## src/rtl/acc_ctrl_pkg.sv

```systemverilog
// Shared definitions for the accumulator control unit: opcodes, ALU select
// encodings, FSM state encoding and instruction field positions.
package acc_ctrl_pkg;

  // Instruction word layout: [15:12] opcode, low bits operand address
  localparam int OPC_MSB = 15;
  localparam int OPC_LSB = 12;

  // Opcodes (0xB-0xE are unused and behave as NOP)
  localparam logic [3:0] OP_NOP = 4'h0;
  localparam logic [3:0] OP_LDA = 4'h1;
  localparam logic [3:0] OP_STA = 4'h2;
  localparam logic [3:0] OP_ADD = 4'h3;
  localparam logic [3:0] OP_SUB = 4'h4;
  localparam logic [3:0] OP_AND = 4'h5;
  localparam logic [3:0] OP_OR  = 4'h6;
  localparam logic [3:0] OP_XOR = 4'h7;
  localparam logic [3:0] OP_NOT = 4'h8;
  localparam logic [3:0] OP_JMP = 4'h9;
  localparam logic [3:0] OP_JZ  = 4'hA;
  localparam logic [3:0] OP_HLT = 4'hF;

  // alu16b operation select
  localparam logic [2:0] ALU_ADD   = 3'b000;
  localparam logic [2:0] ALU_SUB   = 3'b001;
  localparam logic [2:0] ALU_AND   = 3'b010;
  localparam logic [2:0] ALU_OR    = 3'b011;
  localparam logic [2:0] ALU_XOR   = 3'b100;
  localparam logic [2:0] ALU_NOT   = 3'b101;
  localparam logic [2:0] ALU_PASS2 = 3'b110;
  localparam logic [2:0] ALU_PASS1 = 3'b111;

  // Multi-cycle sequencer states
  typedef enum logic [2:0] {
    ST_FETCH  = 3'd0,
    ST_DECODE = 3'd1,
    ST_MEM    = 3'd2,
    ST_EXEC   = 3'd3,
    ST_WB     = 3'd4,
    ST_HALT   = 3'd5
  } state_e;

endpackage

```

## src/rtl/acc_ctrl_decode.sv

```systemverilog
// Combinational opcode decoder: classifies an opcode and picks the ALU select.
module acc_ctrl_decode
  import acc_ctrl_pkg::*;
(
  input  logic [3:0] opcode,
  output logic [2:0] alu_sel,
  output logic       uses_mem,
  output logic       is_alu,
  output logic       is_store,
  output logic       is_load,
  output logic       is_jump,
  output logic       is_halt
);

  // Opcode classification; anything not listed falls through as a NOP
  always_comb begin
    alu_sel  = ALU_PASS1;
    uses_mem = 1'b0;
    is_alu   = 1'b0;
    is_store = 1'b0;
    is_load  = 1'b0;
    is_jump  = 1'b0;
    is_halt  = 1'b0;
    case (opcode)
      OP_LDA: begin uses_mem = 1'b1; is_load  = 1'b1; end
      OP_STA: begin uses_mem = 1'b1; is_store = 1'b1; end
      OP_ADD: begin uses_mem = 1'b1; is_alu = 1'b1; alu_sel = ALU_ADD; end
      OP_SUB: begin uses_mem = 1'b1; is_alu = 1'b1; alu_sel = ALU_SUB; end
      OP_AND: begin uses_mem = 1'b1; is_alu = 1'b1; alu_sel = ALU_AND; end
      OP_OR:  begin uses_mem = 1'b1; is_alu = 1'b1; alu_sel = ALU_OR;  end
      OP_XOR: begin uses_mem = 1'b1; is_alu = 1'b1; alu_sel = ALU_XOR; end
      OP_NOT: begin is_alu = 1'b1; alu_sel = ALU_NOT; end
      OP_JMP: is_jump = 1'b1;
      OP_JZ:  is_jump = 1'b1;
      OP_HLT: is_halt = 1'b1;
      default: alu_sel = ALU_PASS1;
    endcase
  end

endmodule

```

## src/rtl/acc_ctrl_unit.sv

```systemverilog
// Multi-cycle control unit for the accumulator processor. Owns PC, IR, ACC
// and Z, sequences fetch/decode/memory/execute/write-back, and drives the
// instruction memory, data memory and alu16b from registered outputs.
module acc_ctrl_unit
  import acc_ctrl_pkg::*;
#(
  parameter int             AW       = 8,
  parameter logic [AW-1:0]  RESET_PC = {AW{1'b0}}
) (
  input  logic          clk,
  input  logic          rst,
  input  logic          run,
  output logic [AW-1:0] imem_addr,
  input  logic [15:0]   imem_rdata,
  output logic [AW-1:0] dmem_addr,
  output logic [15:0]   dmem_wdata,
  output logic          dmem_we,
  input  logic [15:0]   dmem_rdata,
  output logic [15:0]   alu_in1,
  output logic [15:0]   alu_in2,
  output logic [2:0]    alu_sel,
  input  logic [15:0]   alu_out,
  input  logic          alu_zf,
  output logic [15:0]   acc,
  output logic [AW-1:0] pc,
  output logic          halted
);

  state_e        state_q, state_d;
  logic [AW-1:0] pc_q, pc_d, pc_inc;
  logic [15:0]   ir_q, ir_d;
  logic [15:0]   acc_q, acc_d;
  logic          z_q, z_d;
  logic          halted_q, halted_d;
  logic [AW-1:0] imem_addr_q, imem_addr_d;
  logic [AW-1:0] dmem_addr_q, dmem_addr_d;
  logic [15:0]   dmem_wdata_q, dmem_wdata_d;
  logic          dmem_we_q, dmem_we_d;
  logic [15:0]   alu_in1_q, alu_in1_d;
  logic [15:0]   alu_in2_q, alu_in2_d;
  logic [2:0]    alu_sel_q, alu_sel_d;

  logic [3:0]    dec_opcode;
  logic [2:0]    dec_alu_sel;
  logic          dec_uses_mem, dec_is_alu, dec_is_store, dec_is_load;
  logic          dec_is_jump, dec_is_halt;
  logic          unused_ir;

  // The operand is consumed straight from imem_rdata in DECODE, so the
  // stored copy of the low IR bits is kept only for architectural visibility.
  assign unused_ir = ^ir_q[11:0];
  assign pc_inc    = pc_q + {{(AW-1){1'b0}}, 1'b1};

  // The fresh instruction word is only on imem_rdata during DECODE; later
  // states decode the latched IR.
  always_comb begin
    if (state_q == ST_DECODE) begin
      dec_opcode = imem_rdata[OPC_MSB:OPC_LSB];
    end else begin
      dec_opcode = ir_q[OPC_MSB:OPC_LSB];
    end
  end

  acc_ctrl_decode u_decode (
    .opcode   (dec_opcode),
    .alu_sel  (dec_alu_sel),
    .uses_mem (dec_uses_mem),
    .is_alu   (dec_is_alu),
    .is_store (dec_is_store),
    .is_load  (dec_is_load),
    .is_jump  (dec_is_jump),
    .is_halt  (dec_is_halt)
  );

  // Next-state and datapath update; every register holds unless its state acts
  always_comb begin
    state_d      = state_q;
    pc_d         = pc_q;
    ir_d         = ir_q;
    acc_d        = acc_q;
    z_d          = z_q;
    halted_d     = halted_q;
    dmem_addr_d  = dmem_addr_q;
    dmem_wdata_d = dmem_wdata_q;
    dmem_we_d    = 1'b0;
    alu_in1_d    = alu_in1_q;
    alu_in2_d    = alu_in2_q;
    alu_sel_d    = alu_sel_q;
    case (state_q)
      ST_FETCH: begin
        if (run) begin
          state_d = ST_DECODE;
        end else begin
          state_d = ST_FETCH;
        end
      end
      ST_DECODE: begin
        ir_d = imem_rdata;
        pc_d = pc_inc;
        if (dec_is_halt) begin
          halted_d = 1'b1;
          state_d  = ST_HALT;
        end else if (dec_is_jump) begin
          if ((dec_opcode == OP_JMP) || z_q) begin
            pc_d = imem_rdata[AW-1:0];
          end else begin
            pc_d = pc_inc;
          end
          state_d = ST_FETCH;
        end else if (dec_uses_mem) begin
          // Address and store strobe are registered here so they are
          // presented to the data memory for the whole MEM cycle.
          dmem_addr_d  = imem_rdata[AW-1:0];
          dmem_wdata_d = acc_q;
          dmem_we_d    = dec_is_store;
          state_d      = ST_MEM;
        end else if (dec_is_alu) begin
          state_d = ST_EXEC;
        end else begin
          state_d = ST_FETCH;
        end
      end
      ST_MEM: begin
        if (dec_is_store) begin
          state_d = ST_FETCH;
        end else begin
          state_d = ST_EXEC;
        end
      end
      ST_EXEC: begin
        if (dec_is_load) begin
          acc_d   = dmem_rdata;
          z_d     = (dmem_rdata == 16'h0000);
          state_d = ST_FETCH;
        end else if (dec_is_alu) begin
          alu_in1_d = acc_q;
          if (dec_uses_mem) begin
            alu_in2_d = dmem_rdata;
          end else begin
            alu_in2_d = 16'h0000;
          end
          alu_sel_d = dec_alu_sel;
          state_d   = ST_WB;
        end else begin
          state_d = ST_FETCH;
        end
      end
      ST_WB: begin
        acc_d   = alu_out;
        z_d     = alu_zf;
        state_d = ST_FETCH;
      end
      ST_HALT: state_d = ST_HALT;
      default: state_d = ST_FETCH;
    endcase
  end

  // Instruction address tracks the PC it will fetch next (frozen in HALT)
  always_comb begin
    imem_addr_d = pc_d;
  end

  // State and output registers; reset aborts any instruction in flight
  always_ff @(posedge clk or posedge rst) begin
    if (rst) begin
      state_q      <= ST_FETCH;
      pc_q         <= RESET_PC;
      ir_q         <= 16'h0000;
      acc_q        <= 16'h0000;
      z_q          <= 1'b0;
      halted_q     <= 1'b0;
      imem_addr_q  <= RESET_PC;
      dmem_addr_q  <= {AW{1'b0}};
      dmem_wdata_q <= 16'h0000;
      dmem_we_q    <= 1'b0;
      alu_in1_q    <= 16'h0000;
      alu_in2_q    <= 16'h0000;
      alu_sel_q    <= ALU_PASS1;
    end else begin
      state_q      <= state_d;
      pc_q         <= pc_d;
      ir_q         <= ir_d;
      acc_q        <= acc_d;
      z_q          <= z_d;
      halted_q     <= halted_d;
      imem_addr_q  <= imem_addr_d;
      dmem_addr_q  <= dmem_addr_d;
      dmem_wdata_q <= dmem_wdata_d;
      dmem_we_q    <= dmem_we_d;
      alu_in1_q    <= alu_in1_d;
      alu_in2_q    <= alu_in2_d;
      alu_sel_q    <= alu_sel_d;
    end
  end

  assign imem_addr  = imem_addr_q;
  assign dmem_addr  = dmem_addr_q;
  assign dmem_wdata = dmem_wdata_q;
  assign dmem_we    = dmem_we_q;
  assign alu_in1    = alu_in1_q;
  assign alu_in2    = alu_in2_q;
  assign alu_sel    = alu_sel_q;
  assign acc        = acc_q;
  assign pc         = pc_q;
  assign halted     = halted_q;

endmodule
```

## config.mk

```make
export PLATFORM = ihp-sg13g2
export DESIGN_NAME = acc_ctrl_unit
export DESIGN_NICKNAME = d
export VERILOG_FILES = /design/src/rtl/acc_ctrl_pkg.sv /design/src/rtl/acc_ctrl_decode.sv /design/src/rtl/acc_ctrl_unit.sv
export SDC_FILE = /design/constraint.sdc
export NUM_CORES = 1
export LEC_CHECK = 0
export ABC_AREA = 1
export BUFFER_PORTS_ARGS = -buffer_cell sg13g2_buf_2
export CORE_MARGIN = 24
export CORE_UTILIZATION = 37
export DETAILED_ROUTE_END_ITERATION = 6
export SLEW_MARGIN = 40
export SYNTH_ARGS = -nofsm -noshare
export SYNTH_HDL_FRONTEND = slang
export SYNTH_SLANG_ARGS = --single-unit
```

## constraint.sdc

```tcl
create_clock -name clk -period 4.2 [get_ports clk]
set_input_delay 0.63 -clock clk [delete_from_list [all_inputs] [get_ports clk]]
set_output_delay 0.63 -clock clk [all_outputs]
set_load 0.02 [all_outputs]
```

Word-level counts from Yosys, hierarchy flattened
Index checks and enable logic that the tools add are counted.
Word-level totals
  register bits after elaboration: 105
  bits of input ports: 52
  output and inout bits: 93
  logic and storage cells: 74
Operators by class
  $add $sub $neg: 1
  mux-type cells: 30
  reduce and logical (&&, ||, !) cells: 11
  equal/unequal tests: 17
  bitwise operators: 3
Operators by type and width (count)
  $mux W16: 2
  $mux W8: 4
  $pmux W16 S2: 1
  $pmux W3 S6: 1
  $eq A4 B3 Y1 const B: 4
  $eq A4 B4 Y1 const B: 4
  $logic_not A16 Y1: 1
  $pmux W3 S5: 1
  $mux W1: 12
  $mux W3: 3
  $add A8 B1 Y8 const B: 1
  $eq A4 B2 Y1 const B: 2
  $mux W2: 4
  $reduce_or A7 Y1: 1
  $eq A3 B2 Y1 const B: 2
  $eq A3 B3 Y1 const B: 2
  $reduce_or A6 Y1: 1
  $eq A4 B1 Y1 const B: 1
  $mux W4: 1
  $reduce_and A2 Y1: 2
  $reduce_and A4 Y1: 1
  $eq A3 B1 Y1 const B: 1
  $logic_not A3 Y1: 1
  $not A1 Y1: 3
  6 further kinds: 6

Longest topological paths before layout
Gate-level depths: netlist of the first run.
  depth after elaboration: 10
  depth in mapped cells: 15
  depth with buffers taken out: 11

Cells and area by module
Synthesis of the first run repeated with hierarchy kept, for this count alone.
Unflattened totals
  cells, all modules: 488
  area total of the unflattened synthesis: 7812.8 um^2
Modules (own cells, without submodules)
  acc_ctrl_unit: times used 1, sequential area each 4556.0 um^2, cells each 463, area each 7596.9 um^2
  acc_ctrl_decode: times used 1, sequential area each 0.0 um^2, cells each 25, area each 215.9 um^2

Worst setup path after synthesis of the first run
Ideal clock, no wire load.
  path type: in2reg
  from: in imem_rdata[15]
  to: reg alu_in1_q[0] (netlist: alu_in1[0])
  setup time: 0.118 ns
  path slack: 2.704 ns
  arrival: 1.378 ns
  buffers on the path: 3
  stages on the path: 12
  data required time: 4.082 ns
  cells stage by stage: nand3_1 nand2_2 inv_2 nand3_1 nand2b_2 nand2_2 buf_8 nand2_2 buf_8 buf_16 nand2_2 nand2_1
On the way
  word-level cells in the longest chain between the ends: 5
  elaborated cells on any way between the ends: 13
  classes of those cells: eq/ne: 7; mux: 3; bitwise: 1; reduce/logical: 2
Ends and longest elaborated chain
  from (decl): RTL line acc_ctrl_unit.sv:14  | input logic [15:0] imem_rdata,
  $mux W4 *: RTL line acc_ctrl_unit.sv:57  | if (state_q == ST_DECODE) begin
  $eq A4 B2 Y1, or another cell as far along: RTL line acc_ctrl_decode.sv:24  | case (opcode)
  $reduce_or A6 Y1 (no source line) / $mux W1 (equally long branches)
  $mux W1 / $not A1 Y1 (equally long branches)
  $reduce_and A3 Y1 (no source line) *
  to (signal assigned): RTL line acc_ctrl_unit.sv:190  | alu_in1_q <= alu_in1_d;
  to (decl): RTL line acc_ctrl_unit.sv:39  | logic [15:0] alu_in1_q, alu_in1_d;
Every way passes the cells marked *; elsewhere a longest branch is shown, timed or not.
A chain may end at the register's enable or synchronous reset.

Worst setup path in the final report of the first run
  from: reg state_q[2]
  to: reg dmem_wdata_q[15] (netlist: dmem_wdata[15])
On the way
  word-level cells in the longest chain between the ends: 7
  elaborated cells on any way between the ends: 20
  classes of those cells: eq/ne: 11; mux: 4; bitwise: 2; reduce/logical: 3
Ends and longest elaborated chain
  from (decl): RTL line acc_ctrl_unit.sv:29  | state_e state_q, state_d;
  from (signal assigned): RTL line acc_ctrl_unit.sv:180  | state_q <= state_d;
  $eq A3 B1 Y1 *: RTL line acc_ctrl_unit.sv:57, acc_ctrl_unit.sv:89
  parallel branches: the longest is 5 deep, another holds $reduce_or A7 Y1
  $reduce_and A4 Y1 (no source line) *
  to (signal assigned): RTL line acc_ctrl_unit.sv:188  | dmem_wdata_q <= dmem_wdata_d;
  to (decl): RTL line acc_ctrl_unit.sv:37  | logic [15:0] dmem_wdata_q, dmem_wdata_d;
Mark *: on every way between the ends.

==> results.md, run 1 <==
* finished, violations left — outcome
* max-fanout violations — failing checks
* 140 x buf_2, 133 x nand2_1, 93 x dfrbpq_1 — leading cell types in the layout, fill and taps excluded
* 0 — number of violations of the max-capacitance limit
* 2.32 ns — Worst EP arrival
* 0 — grt total ovfl
* 0.03 ns — Clock Pin Slew Worst Setup and Hold Paths
* 224 — starting DRC count in detailed routing
* 140 — PortBufs
* 2.06 ns — register-to-register setup slack
* 690 — post-route non-filler standard cell count
* 0.536 — sequential share of the synthesized area
* 0 — number of antenna diodes
* dmem_addr[4]$_DFFE_PP0P_ — startpoint of the worst hold path
* 0.00339 ns — skew final
* 145 — Top Ports
* 0.547 — Routability Congestion
* 670 — number of cells in the design after placement
* 0 — Resize count post-CTS
* inv_4, nand3_1, nand2_1, nand2_2, nor2_2, nand2_1, nand2b_1, buf_1, buf_1, buf_1, mux2_1 — Cell Chain, Critical Path
* 4 — H-tree depth
* 0 — ANT nets after route
* 9590 um^2 — Placed Instance Area
* 17 — pin count of the biggest net entering global routing
* nand3_1 — cell with the largest stage delay on the worst path
* 28.3 um — per-cell routed wire length
* 0 — drc violations
* 0 — final setup violation count
* 3.89 mW — Overall Power
* 570 — synthesized netlist net count
* 246 um — Metal4 wirelength from detailed routing
* 17 — number of buffers created by CTS
* 8.31 mV — maximum VDD drop
* built — clock tree from TritonCTS
* 16000 um — DP HPWL
* 0 — number of pins with negative max-slew slack in the final report
* 8 — top fanout value on the critical path
* 19500 um — routed wire length
* 2 — number of cells traversed by the worst hold path
* state_q[2]$_DFF_PP0_ — Reg-to-Reg Start
* 93 — clk sink count
* 0.299 — fraction of final layout cells with drive strength greater than 1
* 8500 um^2 — netlist area before placement
* 5.64 — post-DR vias/cell
* flip-flop — element type at the critical path end
* 0.0668 — Global Route Usage Sum
* 39 — Row Count
* 375 nW/um^2 — Power Dens Cells
* 2.06 ns — final worst-path setup slack
* buf_1 — most repeated library cell on the critical path
* 11 — worst r2r path cells
* 0.381 — initial core utilization
* no — unrepaired setup endpoints after global routing
* 4256 — via count of the first global-routing pass
* 4 — first drt pass iteration count
* dmem_wdata[15]$_DFFE_PP0P_ — destination of the worst register-to-register timing path
* 0 — setup fix buffers added after clock tree synthesis
* 0.510 — final cycle utilization of the critical path
* 807 nW — leakage power
* buf_2 — most frequent standard cell in the layout excluding fill and tap cells
* 1 — pins over their fanout limit
* 21.9% — relative area change from synthesis to final layout
* 741 — Final nets
* 0.26 ns — stage delay of the slowest cell on the critical path
* 16.4 um^2 — Avg Synthesized Cell Area
* 29500 um — first-pass GRT wire length
* 518 — number of instances in the synthesized netlist
* 3890 — detailed-route via count
* 0 — total number of tap cells
* 1.95 ns — placement-stage worst setup slack
* state_q[2]$_DFF_PP0_ — launching element of the worst setup path
* buf_8 — root buffer cell
* 467 MHz — Fmax
* 2.14 ns — time the final worst path needs with I/O delays and setup
* 200 um — chip width
* 22300 um^2 — core area
* 2 — maximum buffer depth of the clock tree
* reg2reg — Crit Path Class
* 0 ns — total negative slack
* 0.30 ns — clock latency reported for the late side of the worst-skew pair
* 3230 um^2 — area taken by multi-input logic gates
* 9060 um — Metal3 Wirelength
* 0 — antenna violations before repair
* 1339 — # fillers
* 93 — count of state elements after synthesis
* dmem_addr[4]$_DFFE_PP0P_ — worst hold endpoint
* 4.38 ns — Required @ worst endpoint
* dfrbpq_1 — flip-flop cell with the highest count after synthesis
* reg2reg — Hold Path Class
* 10400 um^2 — Final Cell Area
* 0.338 ns — Worst Max-Slew Pin Slew
* 39800 um^2 — overall die area
* 1 — Yosys warning total
* flip-flop — crit path launch type
* 0 — number of endpoints with negative hold slack in the final report
* 200 um — Die Ht
* 10200 um — routed length on Metal2
* 0 — Post-CTS Hold Buffers
* 4560 um^2 — area of all sequential standard cells
* 0.865 — Relative slew margins
* 27 — library cells used by synthesis
[per-layer routing]
metal,vias up,part of all wire,GRT usage
Metal2,1793,0.52,0.161
Metal4,0,0.013,0
Metal1,2065,-,-
Metal3,32,0.46,0.111
Metal5,-,0,0
[how the worst max path moves through the flow]
stage                     slack, ns  cells after the start                          to
final                          2.06                     11  dmem_wdata[15]$_DFFE_PP0P_
after global routing           1.85                     11  dmem_wdata[14]$_DFFE_PP0P_
after CTS                      2.03                     11   dmem_wdata[8]$_DFFE_PP0P_
after detailed placement       1.95                     10  dmem_wdata[14]$_DFFE_PP0P_
after global placement         2.01                     10  dmem_wdata[15]$_DFFE_PP0P_
after floorplan                1.76                      1          acc[0]$_DFFE_PP0P_
[synthesized netlist by cell type (2+ instances only)]
cell type | number | area [um^2]
buf_2 | 8 | 72.6
nand3_1 | 64 | 581
buf_1 | 13 | 94.3
nor2b_1 | 13 | 118
a21oi_1 | 13 | 118
nor4_1 | 2 | 21.8
nand2_1 | 133 | 965
nor2_1 | 35 | 254
o21ai_1 | 15 | 136
nand4_1 | 3 | 32.7
xnor2_1 | 4 | 58.1
mux2_1 | 17 | 308
buf_4 | 3 | 43.5
nand2b_1 | 8 | 72.6
nor2_2 | 2 | 21.8
nand2_2 | 40 | 435
inv_1 | 28 | 152
buf_8 | 7 | 165
nor3_1 | 5 | 45.4
inv_4 | 4 | 43.5
dfrbpq_1 | 93 | 4560
buf_16 | 3 | 136
[kinds of logic after synthesis]
kind of cell | share of synthesized area
buffers and inverters | 0.0841
AO/OA/AOI/OAI | 0.0314
multiplexers | 0.0363
XOR/XNOR | 0.00854
AND/OR/NAND/NOR | 0.303
flip-flops | 0.536
[state kept, by name, summed over array words and instances, names as in the netlist]
register	cells
alu_in2	16
dmem_we	1
imem_addr	8
alu_sel	3
ir_q	4
state_q	3
halted	1
dmem_wdata	16
z_q	1
acc	16
alu_in1	16
dmem_addr	8
[stage by stage]
stage,hold slack [ns],utilization
2_1_floorplan,0.270,-
3_3_place_gp,0.274,0.430
3_5_place_dp,0.286,0.430
4_1_cts,0.296,0.465
5_1_grt,0.310,0.465
6_report,0.294,0.465
[power breakdown]
part           total [mW]  internal, mW  switching, mW
Clock               0.838         0.572          0.266
Sequential           1.85          1.69          0.166
Combinational        1.20         0.461          0.735
Total                3.89          2.72           1.17
[worst max-delay path, delay by kind of cell (launching register included)]
family	cells	cell delay, ns
buffers and inverters	4	0.71
DFF	1	0.23
muxes	1	0.21
and+or+nand+nor	6	0.85
[area by class of cell]
cell class / instances / area share
timing repair buffer: 186 / 0.155
multi-input combinational: 358 / 0.312
inverter: 33 / 0.0196
sequential: 93 / 0.440
clock inverter: 3 / 0.00158
clock buffer: 17 / 0.0724
(Power assumes the default switching activity.)
==> run 2: changes to the inputs <==
==> constraint.sdc (replaced) <==
create_clock -name clk -period 1.7 [get_ports clk]
set_input_delay 0.255 -clock clk [delete_from_list [all_inputs] [get_ports clk]]
set_output_delay 0.255 -clock clk [all_outputs]
set_load 0.02 [all_outputs]
==> results.md, run 2 (synthesis results as in run 1) <==
* 3230 um^2 — area taken by multi-input logic gates, unchanged
* 1.88 ns — Required @ worst endpoint, -2.50 ns
* 14.1 mV — maximum VDD drop, +69%
* 28.8 um — per-cell routed wire length, +2.0%
* flip-flop — crit path launch type
* 1.73 ns — Worst EP arrival, -0.59 ns
* 0 — number of antenna diodes, unchanged
* reg2reg — Crit Path Class
* 0.545 — Routability Congestion, -0.44%
* no — unrepaired setup endpoints after global routing
* 200 um — chip width, unchanged
* 0 — number of endpoints with negative hold slack in the final report, unchanged
* nand2_1 — most repeated library cell on the critical path
* 645 MHz — Fmax, +38%
* 39800 um^2 — overall die area, unchanged
* 0.381 — initial core utilization, unchanged
* 1.55 ns — time the final worst path needs with I/O delays and setup, -0.593 ns
* 4157 — via count of the first global-routing pass, -2.3%
* 39 — Row Count, unchanged
* 0.337 ns — Worst Max-Slew Pin Slew, -0.00123 ns
* 0 — Post-CTS Hold Buffers, unchanged
* 4560 um^2 — area of all sequential standard cells, unchanged
* built — clock tree from TritonCTS
* buf_2 — most frequent standard cell in the layout excluding fill and tap cells
* 30300 um — first-pass GRT wire length, +2.7%
* 0.912 — final cycle utilization of the critical path, +0.401
* 17 — number of buffers created by CTS, unchanged
* 24.2% — relative area change from synthesis to final layout
* 0.315 — fraction of final layout cells with drive strength greater than 1, +0.0163
* 318 um — Metal4 wirelength from detailed routing, +29%
* 0 — drc violations, unchanged
* 4 — first drt pass iteration count, unchanged
* 200 um — Die Ht, unchanged
* 0.00578 ns — skew final, +0.00239 ns
* 756 — Final nets, +2.0%
* 16600 um — DP HPWL, +3.5%
* 792 nW — leakage power, -1.9%
* 93 — clk sink count, unchanged
* 8 — top fanout value on the critical path, unchanged
* 20300 um — routed wire length, +4.2%
* 0.23 ns — stage delay of the slowest cell on the critical path, -0.03 ns
* 4 — H-tree depth, unchanged
* 140 — PortBufs, unchanged
* inv_4, nand3_1, buf_2, nand2_1, nand2_2, nor2_2, nand2_1, nand2b_1, buf_8, buf_1, mux2_1 — Cell Chain, Critical Path
* 17 — pin count of the biggest net entering global routing, unchanged
* 0 — antenna violations before repair, unchanged
* 924 nW/um^2 — Power Dens Cells, +150%
* max-fanout violations — failing checks
* buf_8 — root buffer cell
* 0 — ANT nets after route, unchanged
* 5.70 — post-DR vias/cell, +1.1%
* 0 — number of pins with negative max-slew slack in the final report, unchanged
* 149 x buf_2, 133 x nand2_1, 93 x dfrbpq_1 — leading cell types in the layout, fill and taps excluded
* 0.866 — Relative slew margins, about the same
* 145 — Top Ports, unchanged
* flip-flop — element type at the critical path end
* 0 — number of violations of the max-capacitance limit, unchanged
* 0 — final setup violation count, unchanged
* 0 — grt total ovfl, unchanged
* 22300 um^2 — core area, unchanged
* 2 — maximum buffer depth of the clock tree, unchanged
* 9190 um — Metal3 Wirelength, +1.5%
* 0.03 ns — Clock Pin Slew Worst Setup and Hold Paths, about the same
* 4019 — detailed-route via count, +3.3%
* 0 — Resize count post-CTS, unchanged
* 1 — pins over their fanout limit, unchanged
* 0 — total number of tap cells, unchanged
* 10800 um — routed length on Metal2, +6.0%
* 0.0695 — Global Route Usage Sum, +0.00277
* finished, violations left — outcome
* 0.30 ns — clock latency reported for the late side of the worst-skew pair, about the same
* in2reg — Hold Path Class
* 258 — starting DRC count in detailed routing, +15%
* 9.75 mW — Overall Power, +150%
* 0 ns — total negative slack, unchanged
* 0 — setup fix buffers added after clock tree synthesis, unchanged
* dfrbpq_1 — cell with the largest stage delay on the worst path
* 1371 — # fillers, +2.4%
## run 2: layer usage
metal,vias up,global-route usage,share of wire
Metal5,-,0,0
Metal4,0,0.000562,0.016
Metal3,73,0.112,0.45
Metal2,1848,0.172,0.53
Metal1,2098,-,-
## run 2: critical path: cells and delay by family, from the launching register on
| kind | cells | cell delay (ns) |
|---|---|---|
| and+or+nand+nor | 6 | 0.61 |
| buffers and inverters | 4 | 0.42 |
| DFF | 1 | 0.23 |
| muxes | 1 | 0.18 |
## run 2: final cells by class
class                      instances  share of cell area
timing repair buffer             201               0.171
multi-input combinational        358               0.306
sequential                        93               0.432
clock buffer                      17              0.0710
inverter                          33              0.0194
clock inverter                     3             0.00155
## run 2: path summary, 6_finish.rpt
kind,from,to,slack (ns),cells past startpoint
setup / recovery,state_q[2]$_DFF_PP0_,dmem_wdata[4]$_DFFE_PP0P_,0.15,11
hold / removal,imem_rdata[5],dmem_addr[5]$_DFFE_PP0P_,0.15,3
setup reg to reg,state_q[2]$_DFF_PP0_,dmem_wdata[4]$_DFFE_PP0P_,0.15,11
hold reg to reg,dmem_addr[1]$_DFFE_PP0P_,dmem_addr[1]$_DFFE_PP0P_,0.29,2
max in group asynchronous,rst,ir_q[13]$_DFFE_PP0P_,0.90,4
min in group asynchronous,rst,acc[10]$_DFFE_PP0P_,0.23,2
## run 2: power breakdown
part / total [mW] / switching, mW / internal [mW]
logic: 3.08 / 1.85 / 1.23
registers: 4.59 / 0.424 / 4.17
clock network: 2.08 / 0.662 / 1.41
## run 2: metrics by stage
stage / hold slack [ns] / worst slack, ns / instance area, um^2 / utilization / cells
2_1_floorplan: 0.270 / 0.425 / 8500 / - / 518
3_3_place_gp: 0.274 / 0.151 / 9790 / 0.439 / 685
3_5_place_dp: 0.281 / 0.106 / 9790 / 0.439 / 685
4_1_cts: 0.125 / 0.104 / 10600 / 0.473 / 705
5_1_grt: 0.126 / 0.00627 / 10600 / 0.473 / 705
6_report: 0.149 / 0.150 / 10600 / 0.473 / 705
==> run 3: changes to the inputs <==
--- a/config.mk
+++ b/config.mk
@@ -6,10 +6,10 @@
 export NUM_CORES = 1
 export LEC_CHECK = 0
 export ABC_AREA = 1
-export BUFFER_PORTS_ARGS = -buffer_cell sg13g2_buf_2
 export CORE_MARGIN = 24
 export CORE_UTILIZATION = 37
 export DETAILED_ROUTE_END_ITERATION = 6
+export DONT_BUFFER_PORTS = 1
 export SLEW_MARGIN = 40
 export SYNTH_ARGS = -nofsm -noshare
 export SYNTH_HDL_FRONTEND = slang
==> results.md, run 3 (synthesis results as in run 1) <==
* 0.554 — Routability Congestion, +1.7%
* in2reg — Hold Path Class
* 9090 um — Metal3 Wirelength, -1.1%
* 0 — antenna violations before repair, unchanged
* 39800 um^2 — overall die area, unchanged
* 0.15 ns — register-to-register setup slack, about the same
* 19400 um — routed wire length, -4.5%
* 0.884 — Relative slew margins, +0.0183
* 0 — number of pins with negative max-slew slack in the final report, unchanged
* flip-flop — crit path launch type
* 15900 um — DP HPWL, -4.1%
* 133 x nand2_1, 93 x dfrbpq_1, 64 x nand3_1 — leading cell types in the layout, fill and taps excluded
* 3679 — via count of the first global-routing pass, -11%
* 28.7 mV — maximum VDD drop, +100%
* 39 — Row Count, unchanged
* max-fanout violations — failing checks
* 0.150 ns — final worst-path setup slack, -0.000670 ns
* 0 — number of violations of the max-capacitance limit, unchanged
* 0 — drc violations, unchanged
* 0 — grt total ovfl, unchanged
* 0.912 — final cycle utilization of the critical path, about the same
* 11.1% — relative area change from synthesis to final layout
* finished, violations left — outcome
* 4 — first drt pass iteration count, unchanged
* 0.03 ns — Clock Pin Slew Worst Setup and Hold Paths, about the same
* 1.55 ns — time the final worst path needs with I/O delays and setup, +0.000670 ns
* 9970 um — routed length on Metal2, -7.9%
* 200 um — Die Ht, unchanged
* built — clock tree from TritonCTS
* 3230 um^2 — area taken by multi-input logic gates, +0.17%
* 0 — number of endpoints with negative hold slack in the final report, unchanged
* 4 — H-tree depth, unchanged
* 625 — Final nets, -17%
* 0 ns — total negative slack, unchanged
* 33.8 um — per-cell routed wire length, +17%
* 0.0898 ns — post-route worst hold slack, -0.0593 ns
* 0.381 — initial core utilization, unchanged
* 4560 um^2 — area of all sequential standard cells, unchanged
* 356 um — Metal4 wirelength from detailed routing, +12%
* 0 — total number of tap cells, unchanged
* 0.0665 — Global Route Usage Sum, -0.00301
* 0.30 ns — clock latency reported for the late side of the worst-skew pair, about the same
* 861 nW — leakage power, +8.7%
* 28500 um — first-pass GRT wire length, -5.9%
* 3566 — detailed-route via count, -11%
* 212 — starting DRC count in detailed routing, -18%
* 2 — number of cells traversed by the worst hold path, -1
* 645 MHz — Fmax, about the same
* 1353 — # fillers, -1.3%
* 200 um — chip width, unchanged
* no — unrepaired setup endpoints after global routing
* 0.00510 ns — skew final, -0.000679 ns
* 22300 um^2 — core area, unchanged
* nand2_1 — most frequent standard cell in the layout excluding fill and tap cells
* 1.73 ns — Worst EP arrival, about the same
* 979 nW/um^2 — Power Dens Cells, +6.0%
* 8650 um^2 — Placed Instance Area, -12%
* 9440 um^2 — Final Cell Area, -11%
* 0 — number of antenna diodes, unchanged
* flip-flop — element type at the critical path end
* 8 — top fanout value on the critical path, unchanged
* 0 — ANT nets after route, unchanged
* buf_8 — root buffer cell
* 0 — Post-CTS Hold Buffers, unchanged
* 17 — pin count of the biggest net entering global routing, unchanged
* 17 — number of buffers created by CTS, unchanged
* 0 — final setup violation count, unchanged
* reg2reg — Crit Path Class
* 1 — pins over their fanout limit, unchanged
* 6.21 — post-DR vias/cell, +9.0%
* 1.88 ns — Required @ worst endpoint, about the same
* 0.150 — fraction of final layout cells with drive strength greater than 1, -0.165
* 0.0695 ns — placement-stage worst setup slack, -0.0369 ns
* 2 — maximum buffer depth of the clock tree, unchanged
* 0.291 ns — Worst Max-Slew Pin Slew, -0.0460 ns
* 93 — clk sink count, unchanged
* 145 — Top Ports, unchanged
* 13 — worst r2r path cells, +2
* 0 — PortBufs, -100%
run 3: cell count changes in the layout (fill, tap and decap cells not counted):
cell / change
buf_1: +6
buf_8: +6
nand2b_1: -1
buf_2: -142
nand2b_2: +1
buf_4: -1
run 3: final timing paths:
| path | end | from |
|---|---|---|
| setup / recovery | alu_in1[2]$_DFFE_PP0P_ | state_q[2]$_DFF_PP0_ |
| min in group asynchronous | alu_in1[1]$_DFFE_PP0P_ | rst |
| hold / removal | dmem_addr[2]$_DFFE_PP0P_ | imem_rdata[2] |
| max in group asynchronous | alu_in2[9]$_DFFE_PP0P_ | rst |
| setup reg to reg | alu_in1[2]$_DFFE_PP0P_ | state_q[2]$_DFF_PP0_ |
| hold reg to reg | alu_sel[2]$_DFFE_PP1P_ | alu_sel[2]$_DFFE_PP1P_ |
run 3: repair_timing:
| action | 4_1_cts | 5_1_grt |
|---|---|---|
| gates resized for setup | 0 | 2 |
| endpoints found under the hold margin | 0 | 0 |
| setup endpoints to repair | 0 | 52 |
| setup buffers | 0 | 1 |
run 3: worst max-delay path, stage by stage (launching register included):
cell      delay (ns)
dfrbpq_1        0.23
inv_4           0.05
nand3_1         0.07
buf_2           0.13
nand2_2         0.05
nand2_2         0.11
nor2_1          0.14
nand2b_2        0.13
nand2_2         0.07
nand2_2         0.11
buf_8           0.12
buf_1           0.11
nand2_2         0.06
nand2_1         0.04
run 3: stage by stage:
step,util,cells,power (mW)
CTS,0.423,573,9.34
detailed placement,0.388,553,7.23
finish,0.424,574,9.24
global route,0.424,574,9.76
global placement,0.388,553,7.13
floorplan,-,518,6.60
run 3: power by group:
part           internal (mW)  switching, mW  total (mW)
logic                  0.836           1.21        2.05
clock network           1.41          0.660        2.07
registers               4.17          0.949        5.12
total                   6.42           2.82        9.24
run 3: per-layer routing:
layer,GRT usage,part of all wire
Metal5,0,0
Metal2,0.161,0.51
Metal3,0.110,0.47
Metal4,0,0.018
run 3: final cells by class:
type / count / area share
sequential: 93 / 0.483
multi-input combinational: 358 / 0.342
clock buffer: 17 / 0.0794
timing repair buffer: 70 / 0.0723
inverter: 33 / 0.0217
clock inverter: 3 / 0.00173
